==> src/rtl/instr_dcd_pkg.sv <==
// Shared definitions for the burst-capable SPI instruction decoder.
package instr_dcd_pkg;

    typedef enum logic [2:0] {
        S_HDR,
        S_FETCH,
        S_DATA,
        S_WR,
        S_DONE
    } state_t;

    localparam int HDR_RW     = 7;
    localparam int HDR_BURST  = 6;
    localparam int HDR_ADDR_W = 6;

endpackage

==> src/rtl/byte_word_pack.sv <==
// Register word holder: parallel load for reads, MSB-first byte shift-in for writes,
// and a byte selector (index 0 = most significant byte) feeding the SPI output byte.
module byte_word_pack #(
    parameter int DATA_BYTES = 1
) (
    input  logic                      clk,
    input  logic                      rst,
    input  logic                      i_load,
    input  logic [8*DATA_BYTES-1:0]   i_load_word,
    input  logic                      i_shift,
    input  logic [7:0]                i_byte,
    input  logic [1:0]                i_sel,
    output logic [8*DATA_BYTES-1:0]   o_word,
    output logic [7:0]                o_sel_byte
);

    localparam int DW = 8 * DATA_BYTES;

    logic [DW-1:0] r_word;

    always_ff @(posedge clk) begin
        if (rst) begin
            r_word <= '0;
        end else if (i_load) begin
            r_word <= i_load_word;
        end else if (i_shift) begin
            r_word <= DW'({r_word, i_byte});
        end
    end

    always_comb begin
        o_sel_byte = '0;
        for (int b = 0; b < DATA_BYTES; b++) begin
            if (i_sel == 2'(DATA_BYTES - 1 - b)) begin
                o_sel_byte = r_word[8*b +: 8];
            end
        end
    end

    assign o_word = r_word;

endmodule

==> src/rtl/instr_dcd_burst.sv <==
// SPI byte stream to register read/write strobes, 1..4 byte words, auto-increment bursts.
// States: S_HDR header wait | S_FETCH read strobe | S_DATA word bytes | S_WR write strobe | S_DONE wait for cs_n.
module instr_dcd_burst
    import instr_dcd_pkg::*;
#(
    parameter int ADDR_W     = 6,
    parameter int DATA_BYTES = 1
) (
    input  logic                      clk,
    input  logic                      rst,
    input  logic                      cs_n,
    input  logic                      byte_sync,
    input  logic [7:0]                data_in,
    output logic [7:0]                data_out,
    output logic                      read,
    output logic                      write,
    output logic [ADDR_W-1:0]         addr,
    input  logic [8*DATA_BYTES-1:0]   data_read,
    output logic [8*DATA_BYTES-1:0]   data_write,
    output logic                      overrun
);

    localparam int         DW   = 8 * DATA_BYTES;
    localparam logic [1:0] LAST = 2'(DATA_BYTES - 1);

    state_t              r_state;
    state_t              w_state_nxt;
    logic [1:0]          r_cnt;
    logic [1:0]          w_cnt_nxt;
    logic                r_rw;
    logic                r_burst;
    logic [ADDR_W-1:0]   r_addr;
    logic [7:0]          r_data_out;
    logic                r_overrun;

    logic                w_byte;
    logic                w_hdr_load;
    logic                w_addr_inc;
    logic                w_load;
    logic                w_shift;
    logic                w_dout_next;
    logic                w_ovr;
    logic [7:0]          w_sel_byte;
    logic [DW-1:0]       w_word;

    assign w_byte = byte_sync & ~cs_n;

    always_comb begin
        w_state_nxt = r_state;
        w_cnt_nxt   = r_cnt;
        w_hdr_load  = 1'b0;
        w_addr_inc  = 1'b0;
        w_load      = 1'b0;
        w_shift     = 1'b0;
        w_dout_next = 1'b0;
        w_ovr       = 1'b0;
        case (r_state)
            S_HDR: begin
                if (w_byte) begin
                    w_hdr_load  = 1'b1;
                    w_cnt_nxt   = 2'd0;
                    w_state_nxt = data_in[HDR_RW] ? S_DATA : S_FETCH;
                end
            end
            S_FETCH: begin
                w_load      = 1'b1;
                w_ovr       = w_byte;
                w_cnt_nxt   = 2'd0;
                w_state_nxt = S_DATA;
            end
            S_DATA: begin
                if (w_byte) begin
                    w_shift = r_rw;
                    if (r_cnt == LAST) begin
                        w_cnt_nxt = 2'd0;
                        if (r_rw) begin
                            w_state_nxt = S_WR;
                        end else if (r_burst) begin
                            w_addr_inc  = 1'b1;
                            w_state_nxt = S_FETCH;
                        end else begin
                            w_state_nxt = S_DONE;
                        end
                    end else begin
                        w_dout_next = ~r_rw;
                        w_cnt_nxt   = r_cnt + 2'd1;
                    end
                end
            end
            S_WR: begin
                w_ovr = w_byte;
                if (r_burst) begin
                    w_addr_inc  = 1'b1;
                    w_state_nxt = S_DATA;
                end else begin
                    w_state_nxt = S_DONE;
                end
            end
            S_DONE: begin
                w_state_nxt = S_DONE;
            end
            default: begin
                w_state_nxt = S_HDR;
                w_cnt_nxt   = 2'd0;
            end
        endcase
        // Deselect aborts the frame; a strobe already in flight this cycle still goes out.
        if (cs_n) begin
            w_state_nxt = S_HDR;
            w_cnt_nxt   = 2'd0;
            w_addr_inc  = 1'b0;
        end
    end

    always_ff @(posedge clk) begin
        if (rst) begin
            r_state    <= S_HDR;
            r_cnt      <= 2'd0;
            r_rw       <= 1'b0;
            r_burst    <= 1'b0;
            r_addr     <= '0;
            r_data_out <= 8'h00;
            r_overrun  <= 1'b0;
        end else begin
            r_state   <= w_state_nxt;
            r_cnt     <= w_cnt_nxt;
            r_overrun <= w_ovr;
            if (w_hdr_load) begin
                r_rw    <= data_in[HDR_RW];
                r_burst <= data_in[HDR_BURST];
                r_addr  <= data_in[ADDR_W-1:0];
            end else if (w_addr_inc) begin
                r_addr <= r_addr + ADDR_W'(1);
            end
            if (w_load) begin
                r_data_out <= data_read[DW-1 -: 8];
            end else if (w_dout_next) begin
                r_data_out <= w_sel_byte;
            end
        end
    end

    byte_word_pack #(
        .DATA_BYTES (DATA_BYTES)
    ) u_pack (
        .clk         (clk),
        .rst         (rst),
        .i_load      (w_load),
        .i_load_word (data_read),
        .i_shift     (w_shift),
        .i_byte      (data_in),
        .i_sel       (r_cnt + 2'd1),
        .o_word      (w_word),
        .o_sel_byte  (w_sel_byte)
    );

    assign data_out   = r_data_out;
    assign read       = (r_state == S_FETCH);
    assign write      = (r_state == S_WR);
    assign addr       = r_addr;
    assign data_write = w_word;
    assign overrun    = r_overrun;

endmodule

==> config.mk <==
export PLATFORM = ihp-sg13g2
export DESIGN_NAME = instr_dcd_burst
export DESIGN_NICKNAME = d
export VERILOG_FILES = /design/src/rtl/instr_dcd_pkg.sv /design/src/rtl/byte_word_pack.sv /design/src/rtl/instr_dcd_burst.sv
export SDC_FILE = /design/constraint.sdc
export NUM_CORES = 1
export LEC_CHECK = 0
export ABC_AREA = 0
export BUFFER_PORTS_ARGS = -buffer_cell sg13g2_buf_4
export CORE_MARGIN = 22
export CORE_UTILIZATION = 59
export CTS_CLUSTER_DIAMETER = 40
export CTS_CLUSTER_SIZE = 7
export DETAILED_ROUTE_END_ITERATION = 10
export PLACE_DENSITY = 0.87
export SLEW_MARGIN = 20
export SYNTH_ARGS = -nofsm -noshare
export SYNTH_HDL_FRONTEND = slang
export SYNTH_HIERARCHICAL = 1
export SYNTH_SLANG_ARGS = --single-unit
==> constraint.sdc <==
create_clock -name clk -period 2.4 [get_ports clk]
set_input_delay 0.48 -clock clk [delete_from_list [all_inputs] [get_ports clk]]
set_output_delay 0.48 -clock clk [all_outputs]
set_load 0.005 [all_outputs]
## Word level (Yosys, flattened, before mapping)

Cells that the tools add are included.

| operators by class | value |
|---|---|
| bitwise operators | 5 |
| equal/unequal tests | 7 |
| reductions and logical operators | 12 |
| add/subtract/negate cells | 2 |
| multiplexer cells | 33 |

Operator list:

| operator | number |
|---|---|
| 8-bit 2-to-1 mux | 5 |
| 3-bit 2-to-1 mux | 6 |
| 3-bit case mux with 5 select lines | 1 |
| 1-bit 2-to-1 mux | 13 |
| 6-bit 2-to-1 mux | 2 |
| 2-bit 2-to-1 mux | 4 |
| 2-bit OR reduction | 4 |
| 6-bit by 1-bit adder with 6-bit output, second input constant | 1 |
| 3-bit by 2-bit == test with 1-bit output, second input constant | 2 |
| 2-bit inequality test, second input constant | 3 |
| 2-bit case mux with 3 select lines | 1 |
| 3-bit AND reduction | 2 |
| 2-bit nonzero test | 3 |
| 2-bit zero test | 2 |
| 1-bit NOT | 4 |
| 3-bit by 1-bit == test with 1-bit output, second input constant | 1 |
| 3-bit == test, second input constant | 1 |
| 3-bit zero test | 1 |
| 2-bit by 1-bit adder with 2-bit output, second input constant | 1 |
| 1-bit case mux with 2 select lines | 1 |
| 1-bit AND | 1 |

| storage, ports and cells | value |
|---|---|
| output and inout port bits | 25 |
| bits of input ports | 20 |
| logic and storage cells | 67 |
| flip-flop bits (word level) | 30 |

## Depth between registers and ports, before layout

Gate-level depths: netlist (run 1).

| depth | value |
|---|---|
| depth after elaboration | 8 |
| gate-level depth with buffers | 8 |
| depth with buffers taken out | 6 |

## Modules after synthesis

The synthesis (run 1) kept the hierarchy.

By module, submodules not included:

| module | instances | cells an instance | area an instance (sq um) | sequential area each (sq um) |
|---|---|---|---|---|
| instr_dcd_burst | 1 | 151 | 2,438.5 | 1,077.8 |
| byte_word_pack | 1 | 52 | 887.2 | 391.9 |

## Worst setup path before layout (run 1)

No wires, ideal clock.

| timing path | value |
|---|---|
| path kind | in2reg |
| start point | input cs_n |
| end point | register u_pack.r_word[0] (netlist: u_pack/o_word[0]) |
| data required time | 2,281 ps |
| stages on the path | 7 |
| library setup time | 119 ps |
| slack | 938 ps |
| data arrival time | 1,343 ps |
| buffers on the path | 2 |
| path through | nand2b_1 -> buf_4 -> nor4_1 -> buf_16 -> mux2_1 -> o21ai_1 -> nor2_1 |

| between the ends | value |
|---|---|
| word-level cells in the longest chain between the ends | 5 |

RTL lines:

| item | RTL line | text |
|---|---|---|
| from (decl) | instr_dcd_burst.sv:11 | `input logic cs_n,` |
| 1-bit NOT | instr_dcd_burst.sv:46 | `assign w_byte = byte_sync & ~cs_n;` |
| 1-bit AND | instr_dcd_burst.sv:46 |  |
| 1-bit 2-to-1 mux | instr_dcd_burst.sv:72 | `if (w_byte) begin` |
| 1-bit 2-to-1 mux | instr_dcd_burst.sv:57 | `case (r_state)` |
| named net w_shift | instr_dcd_burst.sv:40 | `logic w_shift;` |
| 2-bit nonzero test (no source line) | - |  |
| to (signal assigned) | byte_word_pack.sv:25 | `r_word <= i_load_word;` |
| to (signal assigned) | byte_word_pack.sv:27 | `r_word <= DW'({r_word, i_byte});` |
| to (decl) | byte_word_pack.sv:19 | `logic [DW-1:0] r_word;` |

The timed path passes the listed nets, and every way through them passes these cells.
A chain may end at the register's enable or synchronous reset.

## Worst setup path in the final report (run 1)

| timing path | value |
|---|---|
| start point | register r_cnt[0] |
| end point | register r_data_out[5] (netlist: data_out[5]) |

| between the ends | value |
|---|---|
| word-level cells in the longest chain between the ends | 5 |
| elaborated cells between the ends (all ways) | 10 |
| those cells by class | add/sub (1); mux (6); reduce/logical (3) |

RTL lines:

| item | RTL line | text |
|---|---|---|
| from (decl) | instr_dcd_burst.sv:28 | `logic [1:0] r_cnt;` |
| from (signal assigned) | instr_dcd_burst.sv:126 | `r_cnt <= w_cnt_nxt;` |
| 2-bit by 1-bit adder with 2-bit output / 2-bit zero test (equally long branches) | instr_dcd_burst.sv:152, instr_dcd_burst.sv:74 |  |
| 2-bit zero test / 1-bit 2-to-1 mux (equally long branches) | byte_word_pack.sv:34, instr_dcd_burst.sv:74 |  |
| 8-bit 2-to-1 mux / 1-bit 2-to-1 mux (equally long branches) | byte_word_pack.sv:34, instr_dcd_burst.sv:72 |  |
| 8-bit 2-to-1 mux / 1-bit 2-to-1 mux (equally long branches) | instr_dcd_burst.sv:137, instr_dcd_burst.sv:57 |  |
| 8-bit 2-to-1 mux / 2-bit nonzero test (equally long branches) | - |  |
| to (signal assigned) | instr_dcd_burst.sv:136 | `r_data_out <= data_read[DW-1 -: 8];` |
| to (signal assigned) | instr_dcd_burst.sv:138 | `r_data_out <= w_sel_byte;` |
| to (decl) | instr_dcd_burst.sv:33 | `logic [7:0] r_data_out;` |

Parallel ways exist; a longest one is shown, timed or not. The select of a mux whose other input is x is not followed.

==> impl_metrics.env, run 1 <==
export IMPL_cts_root_buffer="buf_4"
export IMPL_die_area_um2=14200
export IMPL_drtIter0Drc=99
export IMPL_holdBufCountCts=0
export IMPL_cts_setup_buffers=0
export IMPL_finalCritPeriodShare=0.653
export IMPL_maxSlewHeadroom=0.766
export IMPL_worstPathArrival_ns=1.67
export IMPL_cap_violations=0
export IMPL_syn_inst=203
export IMPL_hold_end="r_burst$_SDFFE_PP0P_"
export IMPL_gp_congestion=0.515
export IMPL_overflow=0
export IMPL_critPathBufInv=0
export IMPL_cts_repair_resized=0
export IMPL_reg2reg_depth=5
export IMPL_power_density_nw_per_um2=250
export IMPL_cp_end_kind="flip-flop"
export IMPL_skew_ns=0.00315
export IMPL_cts_clk_slew_worst_paths_ns=0.03
export IMPL_hold_depth=2
export IMPL_p_total_uw=1060
export IMPL_final_cells=287
export IMPL_cts_inserted_buffers=9
export IMPL_drt_metal2_wl_um=3620
export IMPL_synth_warnings=4
export IMPL_ys_types=32
export IMPL_diodes=0
export IMPL_cts_buffer_depth=2
export IMPL_avgSynthCellArea_um2=16.4
export IMPL_clk_latency_ns=0.22
export IMPL_cp_num_cells=5
export IMPL_rr_endpoint="data_out[5]$_SDFFE_PP0P_"
export IMPL_place_hpwl_um=5170
export IMPL_worst_pin_slew_ns=0.587
export IMPL_grt_pass1_wl_um=10400
export IMPL_cts_max_level=3
export IMPL_grt_max_degree=9
export IMPL_finalHoldViolCount=0
export IMPL_clock_sinks=30
export IMPL_first_global_vias=1646
export IMPL_status="finished, final reports clean"
export IMPL_whs_ns=0.352
export IMPL_wl_metal4_um=148
export IMPL_vias_per_cell=5.34
export IMPL_io_pins=45
export IMPL_drv_fanout=0
export IMPL_cp_required_ns=2.50
export IMPL_drc=0
export IMPL_wirelength_um=6390
export IMPL_rrSetupSlack_ns=0.83
export IMPL_cp_top_family="compound AO/OA/AOI/OAI gates"
export IMPL_fmax_mhz=638
export IMPL_final_setup_viol_count=0
export IMPL_netlist_area_um2=3330
export IMPL_cp_max_fo=8
export IMPL_vias=1533
export IMPL_syn2layout_area_growth_pct=27.7
export IMPL_hold_start="r_burst$_SDFFE_PP0P_"
export IMPL_cp_cell_sequence="or2_2, nand3_1, o21ai_1, mux2_1, and2_1"
export IMPL_die_y_um=119
export IMPL_rows=19
export IMPL_antenna_found_initial=0
export IMPL_dp_cells=276
export IMPL_slowest_delay_ns=0.54
export IMPL_core_um2=5380
export IMPL_rsz0062_at_grt="no"
export IMPL_crit_slowest_cell="o21ai_1"
export IMPL_synth_seq_area_share=0.442
export IMPL_tritoncts="done"
export IMPL_synth_seq_cells=30
export IMPL_worstSetupPathType="reg -> reg"
export IMPL_wl_per_cell_um=22.3
export IMPL_first_pass_iters=4
export IMPL_ant_nets=0
export IMPL_hold_class="reg -> reg"
export IMPL_period_needed_ns=1.57
export IMPL_io_buffers=44
export IMPL_nFillCells=248
export IMPL_wl_metal3_um=2610
export IMPL_die_width_um=119
export IMPL_final_nets=307
export IMPL_nWellTaps=0
export IMPL_leakage_uw=0.0951
export IMPL_crit_path_start_kind="flip-flop"
export IMPL_setup_tns_final_ns=0
export IMPL_peakVddDrop_mv=2.36
export IMPL_drv_slew=0
export IMPL_r2r_start="r_cnt[0]$_SDFFE_PP0P_"
export IMPL_grt_usage=0.0670
export IMPL_start_util=0.618
export IMPL_drive_gt1_frac=0.195
[final cells by class]
class | instances | area (um^2) | area share
multi-input combinational | 152 | 1650 | 0.389
sequential | 30 | 1470 | 0.346
inverter | 10 | 54.4 | 0.0128
tie | 30 | 218 | 0.0513
clock buffer | 9 | 131 | 0.0308
clock inverter | 2 | 10.9 | 0.00256
timing repair buffer | 54 | 711 | 0.168
[sequential cells by signal (all words and copies together), names as in the netlist]
signal / flops
data_out: 8
overrun: 1
u_pack/o_word: 8
r_burst: 1
r_rw: 1
r_state: 3
addr: 6
r_cnt: 2
[worst min-delay path: cells and delay by family (launching register included)]
| kind | cells | cell delay, ns |
|---|---|---|
| DFF | 1 | 0.21 |
| AOI/OAI and AO/OA | 1 | 0.06 |
| and+or+nand+nor | 1 | 0.05 |
[report_power, final]
part	switching (uW)	internal (uW)
clock network	115	139
registers	11.3	696
logic	47.1	55.3
[kinds of logic (layout without fill, tap and decap cells)]
logic type | after synthesis | in the layout | share of synthesized area
AND/OR/NAND/NOR | 88 | 88 | 0.240
AO/OA/AOI/OAI | 33 | 33 | 0.0922
flip-flops | 30 | 30 | 0.442
multiplexers | 27 | 27 | 0.147
buffers and inverters | 19 | 75 | 0.0573
XOR/XNOR | 4 | 4 | 0.0175
other | 2 | 30 | 0.00436
[routing by layer]
metal | GRT usage | part of all wire
Metal3 | 0.0990 | 0.41
Metal2 | 0.180 | 0.57
Metal4 | 0 | 0.023
Metal5 | 0 | 0
[through the flow]
stage	setup WS, ns	area [um^2]	utilization
3_5_place_dp	0.692	4100	0.763
2_1_floorplan	0.938	3530	-
3_3_place_gp	0.741	4100	0.763
5_1_grt	0.746	4250	0.789
6_report	0.832	4250	0.789
4_1_cts	0.848	4250	0.789
[placed cells by master, fill, tap and decap left out]
cell type  instances
and4_1             1
a22oi_1            1
nor4_1             3
xor2_1             3
nor3_1             8
nand2b_1          14
and2_1            17
or2_1              1
or2_2              1
nand2_1           10
nand3b_1           1
and3_1             2
mux2_1            27
nor2_1            16
inv_1             12
a21oi_1           10
buf_4             53
nand4_1            2
or4_1              1
tiehi             30
nor2b_1            2
nor3_2             1
nor2_2             1
dfrbpq_1          30
a221oi_1           1
or3_1              1
xnor2_1            1
o21ai_1           21
buf_1             10
nand3_1            6
[worst max path at each step]
stage	startpoint	endpoint	slack, ns
after floorplan	cs_n	u_pack/o_word[0]$_SDFFE_PP0P_	0.94
after global placement	cs_n	data_out[6]$_SDFFE_PP0P_	0.74
after detailed placement	cs_n	data_out[5]$_SDFFE_PP0P_	0.69
after CTS	r_cnt[0]$_SDFFE_PP0P_	data_out[5]$_SDFFE_PP0P_	0.85
after global routing	r_cnt[0]$_SDFFE_PP0P_	data_out[5]$_SDFFE_PP0P_	0.75
final	r_cnt[0]$_SDFFE_PP0P_	data_out[5]$_SDFFE_PP0P_	0.83
[cell usage after synthesis]
cell type,n,area [um^2]
or3_1,1,12.7
or2_2,1,10.9
or4_1,1,14.5
mux2_1,27,490
nand3_1,6,54.4
buf_16,1,45.4
nand2b_1,14,127
nand4_1,2,21.8
nand2_1,10,72.6
xnor2_1,1,14.5
and2_1,17,154
dfrbpq_1,30,1470
nor4_1,3,32.7
a221oi_1,1,14.5
nor3_1,8,72.6
buf_4,4,58.1
and4_1,1,14.5
nor2_2,1,10.9
nor2_1,16,116
a21oi_1,10,90.7
nor3_2,1,16.3
xor2_1,3,43.5
buf_2,2,18.1
o21ai_1,21,191
or2_1,1,9.07
buf_1,2,14.5
nand3b_1,1,12.7
nor2b_1,2,18.1
and3_1,2,25.4
a22oi_1,1,10.8
tiehi,2,14.5
inv_1,10,54.4
No activity file was read; power rests on OpenSTA's default activity.
==> run 2: changes to the inputs <==
--- a/config.mk
+++ b/config.mk
@@ -5,14 +5,14 @@
 export SDC_FILE = /design/constraint.sdc
 export NUM_CORES = 1
 export LEC_CHECK = 0
-export ABC_AREA = 0
+export ABC_AREA = 1
 export BUFFER_PORTS_ARGS = -buffer_cell sg13g2_buf_4
 export CORE_MARGIN = 22
-export CORE_UTILIZATION = 59
+export CORE_UTILIZATION = 56
 export CTS_CLUSTER_DIAMETER = 40
 export CTS_CLUSTER_SIZE = 7
 export DETAILED_ROUTE_END_ITERATION = 10
-export PLACE_DENSITY = 0.87
+export PLACE_DENSITY = 0.82
 export SLEW_MARGIN = 20
 export SYNTH_ARGS = -nofsm -noshare
 export SYNTH_HDL_FRONTEND = slang
==> constraint.sdc (replaced) <==
create_clock -name clk -period 1.5 [get_ports clk]
set_input_delay 0.3 -clock clk [delete_from_list [all_inputs] [get_ports clk]]
set_output_delay 0.3 -clock clk [all_outputs]
set_load 0.005 [all_outputs]
==> run 2 against run 1 <==
Against the previous run:
- utilization decreased by 3.9 points
- sequential power increased by 61%
- die area increased by 8.1%
- via count increased by 22%
- sequential cell count unchanged
- count of clock-buffer cells in the layout unchanged
- clock power increased by 64%
- critical path type is now reg -> out
==> impl_metrics.env, run 2 <==
export IMPL_status="finished, final reports clean"
export IMPL_netlist_top_cells_area="dfrbpq_1 (41%), nand2_1 (13%), nor2b_1 (8.6%)"
export IMPL_first_global_vias=1916
export IMPL_cp_top_family="simple AND/OR/NAND/NOR gates"
export IMPL_synthFlopType="dfrbpq_1"
export IMPL_slowest_delay_ns=0.27
export IMPL_nFillCells=295
export IMPL_final_setup_viol_count=0
export IMPL_cap_violations=0
export IMPL_synth_seq_cells=30
export IMPL_leakage_uw=0.121
export IMPL_tritoncts="done"
export IMPL_syn_inst=276
export IMPL_synth_top_cell_area_share=0.412
export IMPL_first_pass_iters=4
export IMPL_cp_required_ns=1.20
export IMPL_period_needed_ns=1.35
export IMPL_antenna_found_initial=0
export IMPL_vias_per_cell=5.14
export IMPL_vias=1875
export IMPL_final_cell_mix="nand2_1 (65), buf_4 (53), nor2_1 (37)"
export IMPL_grt_pass1_wl_um=11400
export IMPL_start_util=0.592
export IMPL_cts_inserted_buffers=9
export IMPL_drv_slew=0
export IMPL_worstPathArrival_ns=1.05
export IMPL_final_common_cell="nand2_1"
export IMPL_rows=20
export IMPL_hold_class="in -> reg"
export IMPL_cts_repair_resized=0
export IMPL_postPlaceCellArea_um2=4380
export IMPL_cp_end_kind="output pin"
export IMPL_yosysTopAreaCell="dfrbpq_1"
export IMPL_place_hpwl_um=5840
export IMPL_wirelength_um=6960
export IMPL_worst_pin_slew_ns=0.324
export IMPL_netlist_area_um2=3570
export IMPL_diodes=0
export IMPL_yosys_cell_count_top_type="nand2_1"
export IMPL_grt_usage=0.0668
export IMPL_finalHoldViolCount=0
export IMPL_io_pins=45
export IMPL_final_nets=385
export IMPL_fmax_mhz=743
export IMPL_drc=0
export IMPL_io_buffers=44
export IMPL_grt_max_degree=9
export IMPL_drive_gt1_frac=0.203
export IMPL_worstSetupPathType="reg -> out"
export IMPL_skew_ns=0.00485
export IMPL_crit_slowest_cell="dfrbpq_1"
export IMPL_cts_setup_buffers=0
export IMPL_cp_max_fo=8
export IMPL_die_width_um=124
export IMPL_critPathBufInv=2
export IMPL_crit_path_start_kind="flip-flop"
export IMPL_die_area_um2=15300
export IMPL_holdBufCountCts=0
export IMPL_maxSlewHeadroom=0.871
export IMPL_netlist_top_cells_count="nand2_1 (65), nor2_1 (37), nor2b_1 (34)"
export IMPL_finalCritPeriodShare=0.898
export IMPL_synth_warnings=4
export IMPL_cts_buffer_depth=2
export IMPL_wl_per_cell_um=19.1
export IMPL_synth_seq_area_share=0.412
export IMPL_gp_congestion=0.514
export IMPL_power_density_nw_per_um2=386
export IMPL_cp_cell_sequence="nand2_1, nor2_2, buf_2, buf_4"
export IMPL_nWellTaps=0
export IMPL_avgSynthCellArea_um2=12.9
export IMPL_setup_tns_final_ns=0
export IMPL_cts_clk_slew_worst_paths_ns=0.04
export IMPL_ys_types=27
export IMPL_syn2layout_area_growth_pct=26.6
export IMPL_die_y_um=124
export IMPL_core_um2=6020
export IMPL_peakVddDrop_mv=4.21
export IMPL_clk_latency_ns=0.22
export IMPL_rsz0062_at_grt="no"
export IMPL_cts_root_buffer="buf_4"
export IMPL_overflow=0
export IMPL_ant_nets=0
export IMPL_final_area_um2=4520
export IMPL_clock_sinks=30
export IMPL_drtIter0Drc=106
export IMPL_cts_max_level=3
export IMPL_drv_fanout=0
==> run 2: cell type report <==
class                      instances  area [um^2]  share of cell area
timing repair buffer              58          760               0.168
tie                               30          218              0.0482
inverter                          26          161              0.0357
clock inverter                     2         10.9             0.00241
sequential                        30         1470               0.325
multi-input combinational        210         1770               0.391
clock buffer                       9          131              0.0289
==> run 2: per-layer routing <==
layer / GRT usage / wire length [um]
Metal2: 0.168 / 3610
Metal3: 0.107 / 3170
Metal4: 0 / 182
Metal5: 0 / 0
==> run 2: cells by family after synthesis <==
group,count (synthesis),synth area share
other,2,0.00407
AND/OR/NAND/NOR,185,0.428
AO/OA/AOI/OAI,23,0.0590
flip-flops,30,0.412
XOR/XNOR,2,0.00813
buffers and inverters,34,0.0890
==> run 2: final timing paths <==
path                             from                             to  slack, ns  cells past startpoint
min reg2reg  data_out[0]$_SDFFE_PP0P_       data_out[0]$_SDFFE_PP0P_       0.31                      2
max reg2reg   r_state[0]$_SDFFE_PP0P_  u_pack/o_word[6]$_SDFFE_PP0P_       0.28                      8
max           r_state[0]$_SDFFE_PP0P_                           read       0.15                      4
min                               rst           addr[0]$_SDFFE_PP0P_       0.23                      2
==> run 2: stage by stage <==
stage	total power, uW	hold slack, ns	utilization	setup slack (ns)	std cells
6_report	1740	0.226	0.750	0.154	365
5_1_grt	1820	0.211	0.750	0.0551	365
4_1_cts	1760	0.221	0.750	0.143	365
3_5_place_dp	1340	0.304	0.727	0.211	354
3_3_place_gp	1340	0.302	0.727	0.211	354
2_1_floorplan	1260	0.293	-	0.438	304
==> run 2: where the power goes <==
group | switching [uW] | internal (uW)
sequential | 16.2 | 1120
combinational | 101 | 91.5
clock | 194 | 223
==> run 3: changes to the inputs <==
==> constraint.sdc (replaced) <==
create_clock -name clk -period 1.5 [get_ports clk]
set_input_delay 0.3 -clock clk [delete_from_list [all_inputs] [get_ports clk]]
set_output_delay 0.3 -clock clk [all_outputs]
set_load 0.02 [all_outputs]
==> run 3 against run 2 <==
Against the previous run:
- combinational power rose by 5%
- hold slack barely moved
- via count fell by 1.4%
- clock power barely moved
- register-to-register slack got worse by 0.02 ns
- maximum frequency fell by 1.4%
- global-route usage fell by 0.072 points
- first-iteration DRC count fell by 21%
- clock skew rose by 0.00086 ns
- critical path depth did not move
==> impl_metrics.env, run 3 (synthesized netlist as in run 2, its figures left out) <==
export IMPL_status="finished, final reports clean"
export IMPL_cts_buffer_depth=2
export IMPL_worstSetupPathType="reg -> out"
export IMPL_core_um2=6020
export IMPL_place_hpwl_um=5670
export IMPL_final_common_cell="nand2_1"
export IMPL_antenna_found_initial=0
export IMPL_switching_power_uw=324
export IMPL_finalHoldViolCount=0
export IMPL_peakVddDrop_mv=6.60
export IMPL_combPwrFrac=0.115
export IMPL_cts_max_level=3
export IMPL_cts_inserted_buffers=9
export IMPL_layout_setup_ws_ns=0.134
export IMPL_cts_setup_buffers=0
export IMPL_final_area_um2=4480
export IMPL_cts_clk_slew_worst_paths_ns=0.04
export IMPL_die_area_um2=15300
export IMPL_p_seq_frac=0.646
export IMPL_cp_required_ns=1.20
export IMPL_vias=1848
export IMPL_first_pass_iters=4
export IMPL_clk_latency_ns=0.22
export IMPL_final_setup_viol_count=0
export IMPL_postPlaceCellArea_um2=4340
export IMPL_cp_max_fo=8
export IMPL_start_util=0.592
export IMPL_cp_end_kind="output pin"
export IMPL_diodes=0
export IMPL_io_pins=45
export IMPL_holdBufCountCts=0
export IMPL_multi_input_area_um2=1770
export IMPL_drive_gt1_frac=0.196
export IMPL_crit_path_start_kind="flip-flop"
export IMPL_dpl_worst_slack_ns=0.158
export IMPL_ff_latch_area_um2=1470
export IMPL_drc=0
export IMPL_skew_ns=0.00571
export IMPL_drtIter0Drc=84
export IMPL_rows=20
export IMPL_power_density_nw_per_um2=392
export IMPL_swShare=0.185
export IMPL_worst_pin_slew_ns=0.242
export IMPL_gp_congestion=0.513
export IMPL_cts_root_buffer="buf_4"
export IMPL_nFillCells=301
export IMPL_fmax_mhz=732
export IMPL_syn2layout_area_growth_pct=25.6
export IMPL_worstPathArrival_ns=1.07
export IMPL_rrSetupSlack_ns=0.26
export IMPL_grt_max_degree=9
export IMPL_finalCritPeriodShare=0.911
export IMPL_hold_class="in -> reg"
export IMPL_io_buffers=44
export IMPL_maxSlewHeadroom=0.904
export IMPL_tritoncts="done"
export IMPL_nWellTaps=0
export IMPL_clock_sinks=30
export IMPL_die_width_um=124
export IMPL_drv_fanout=0
export IMPL_ant_nets=0
export IMPL_overflow=0
export IMPL_final_cell_mix="nand2_1 (65), buf_4 (53), nor2_1 (37)"
export IMPL_cts_repair_resized=0
export IMPL_leakage_uw=0.121
export IMPL_die_y_um=124
export IMPL_setup_tns_final_ns=0
export IMPL_internal_power_uw=1430
export IMPL_vias_per_cell=5.09
export IMPL_wl_per_cell_um=19.0
export IMPL_rsz0062_at_grt="no"
export IMPL_clkPwrFrac=0.239
export IMPL_grt_pass1_wl_um=11300
export IMPL_drv_slew=0
export IMPL_final_nets=383
export IMPL_first_global_vias=1900
export IMPL_grt_usage=0.0661
export IMPL_cap_violations=0
export IMPL_wirelength_um=6880
export IMPL_fin_util=0.744
export IMPL_period_needed_ns=1.37
## run 3: cell types whose count changed in the layout (fill, tap and decap cells not counted)
cell,delta
buf_8,-1
buf_1,+1
buf_2,-2
## run 3: layout make-up
type / instances / area share
Sequential cell: 30 / 0.328
Multi-Input combinational cell: 210 / 0.394
Clock inverter: 2 / 0.00243
Clock buffer: 9 / 0.0291
Tie cell: 30 / 0.0486
Timing Repair Buffer: 56 / 0.162
Inverter: 26 / 0.0360
## run 3: metal layers
| layer | global-route usage | routed length [um] |
|---|---|---|
| Metal3 | 0.105 | 3110 |
| Metal2 | 0.168 | 3550 |
| Metal4 | 0 | 220 |
| Metal5 | 0 | 0 |
## run 3: worst max-delay path, cell delays in order, from the launching register on
cell      delay [ns]
dfrbpq_1        0.28
nand2_1         0.12
nor2_2          0.12
buf_1           0.18
buf_4           0.15
## run 3: path summary, 6_finish.rpt
kind,startpoint,end,depth (start not counted)
worst max-delay path,r_state[0]$_SDFFE_PP0P_,read,4
worst min-delay path,rst,addr[0]$_SDFFE_PP0P_,2
worst min register to register,data_out[3]$_SDFFE_PP0P_,data_out[3]$_SDFFE_PP0P_,2
worst max register to register,r_state[1]$_SDFFE_PP0P_,u_pack/o_word[7]$_SDFFE_PP0P_,7
## run 3: stage by stage
step,std cells,hold WS (ns),power (uW)
2_1_floorplan,304,0.296,1270
3_3_place_gp,352,0.300,1340
3_5_place_dp,352,0.303,1350
4_1_cts,363,0.219,1770
5_1_grt,363,0.207,1830
6_report,363,0.226,1760
## run 3: power groups by stage
stage,Combinational (uW),Clock [uW],Sequential [uW]
2_1_floorplan,114,0,1150
3_3_place_gp,197,0,1150
3_5_place_dp,200,0,1150
4_1_cts,202,435,1130
5_1_grt,225,472,1140
6_report,202,420,1130
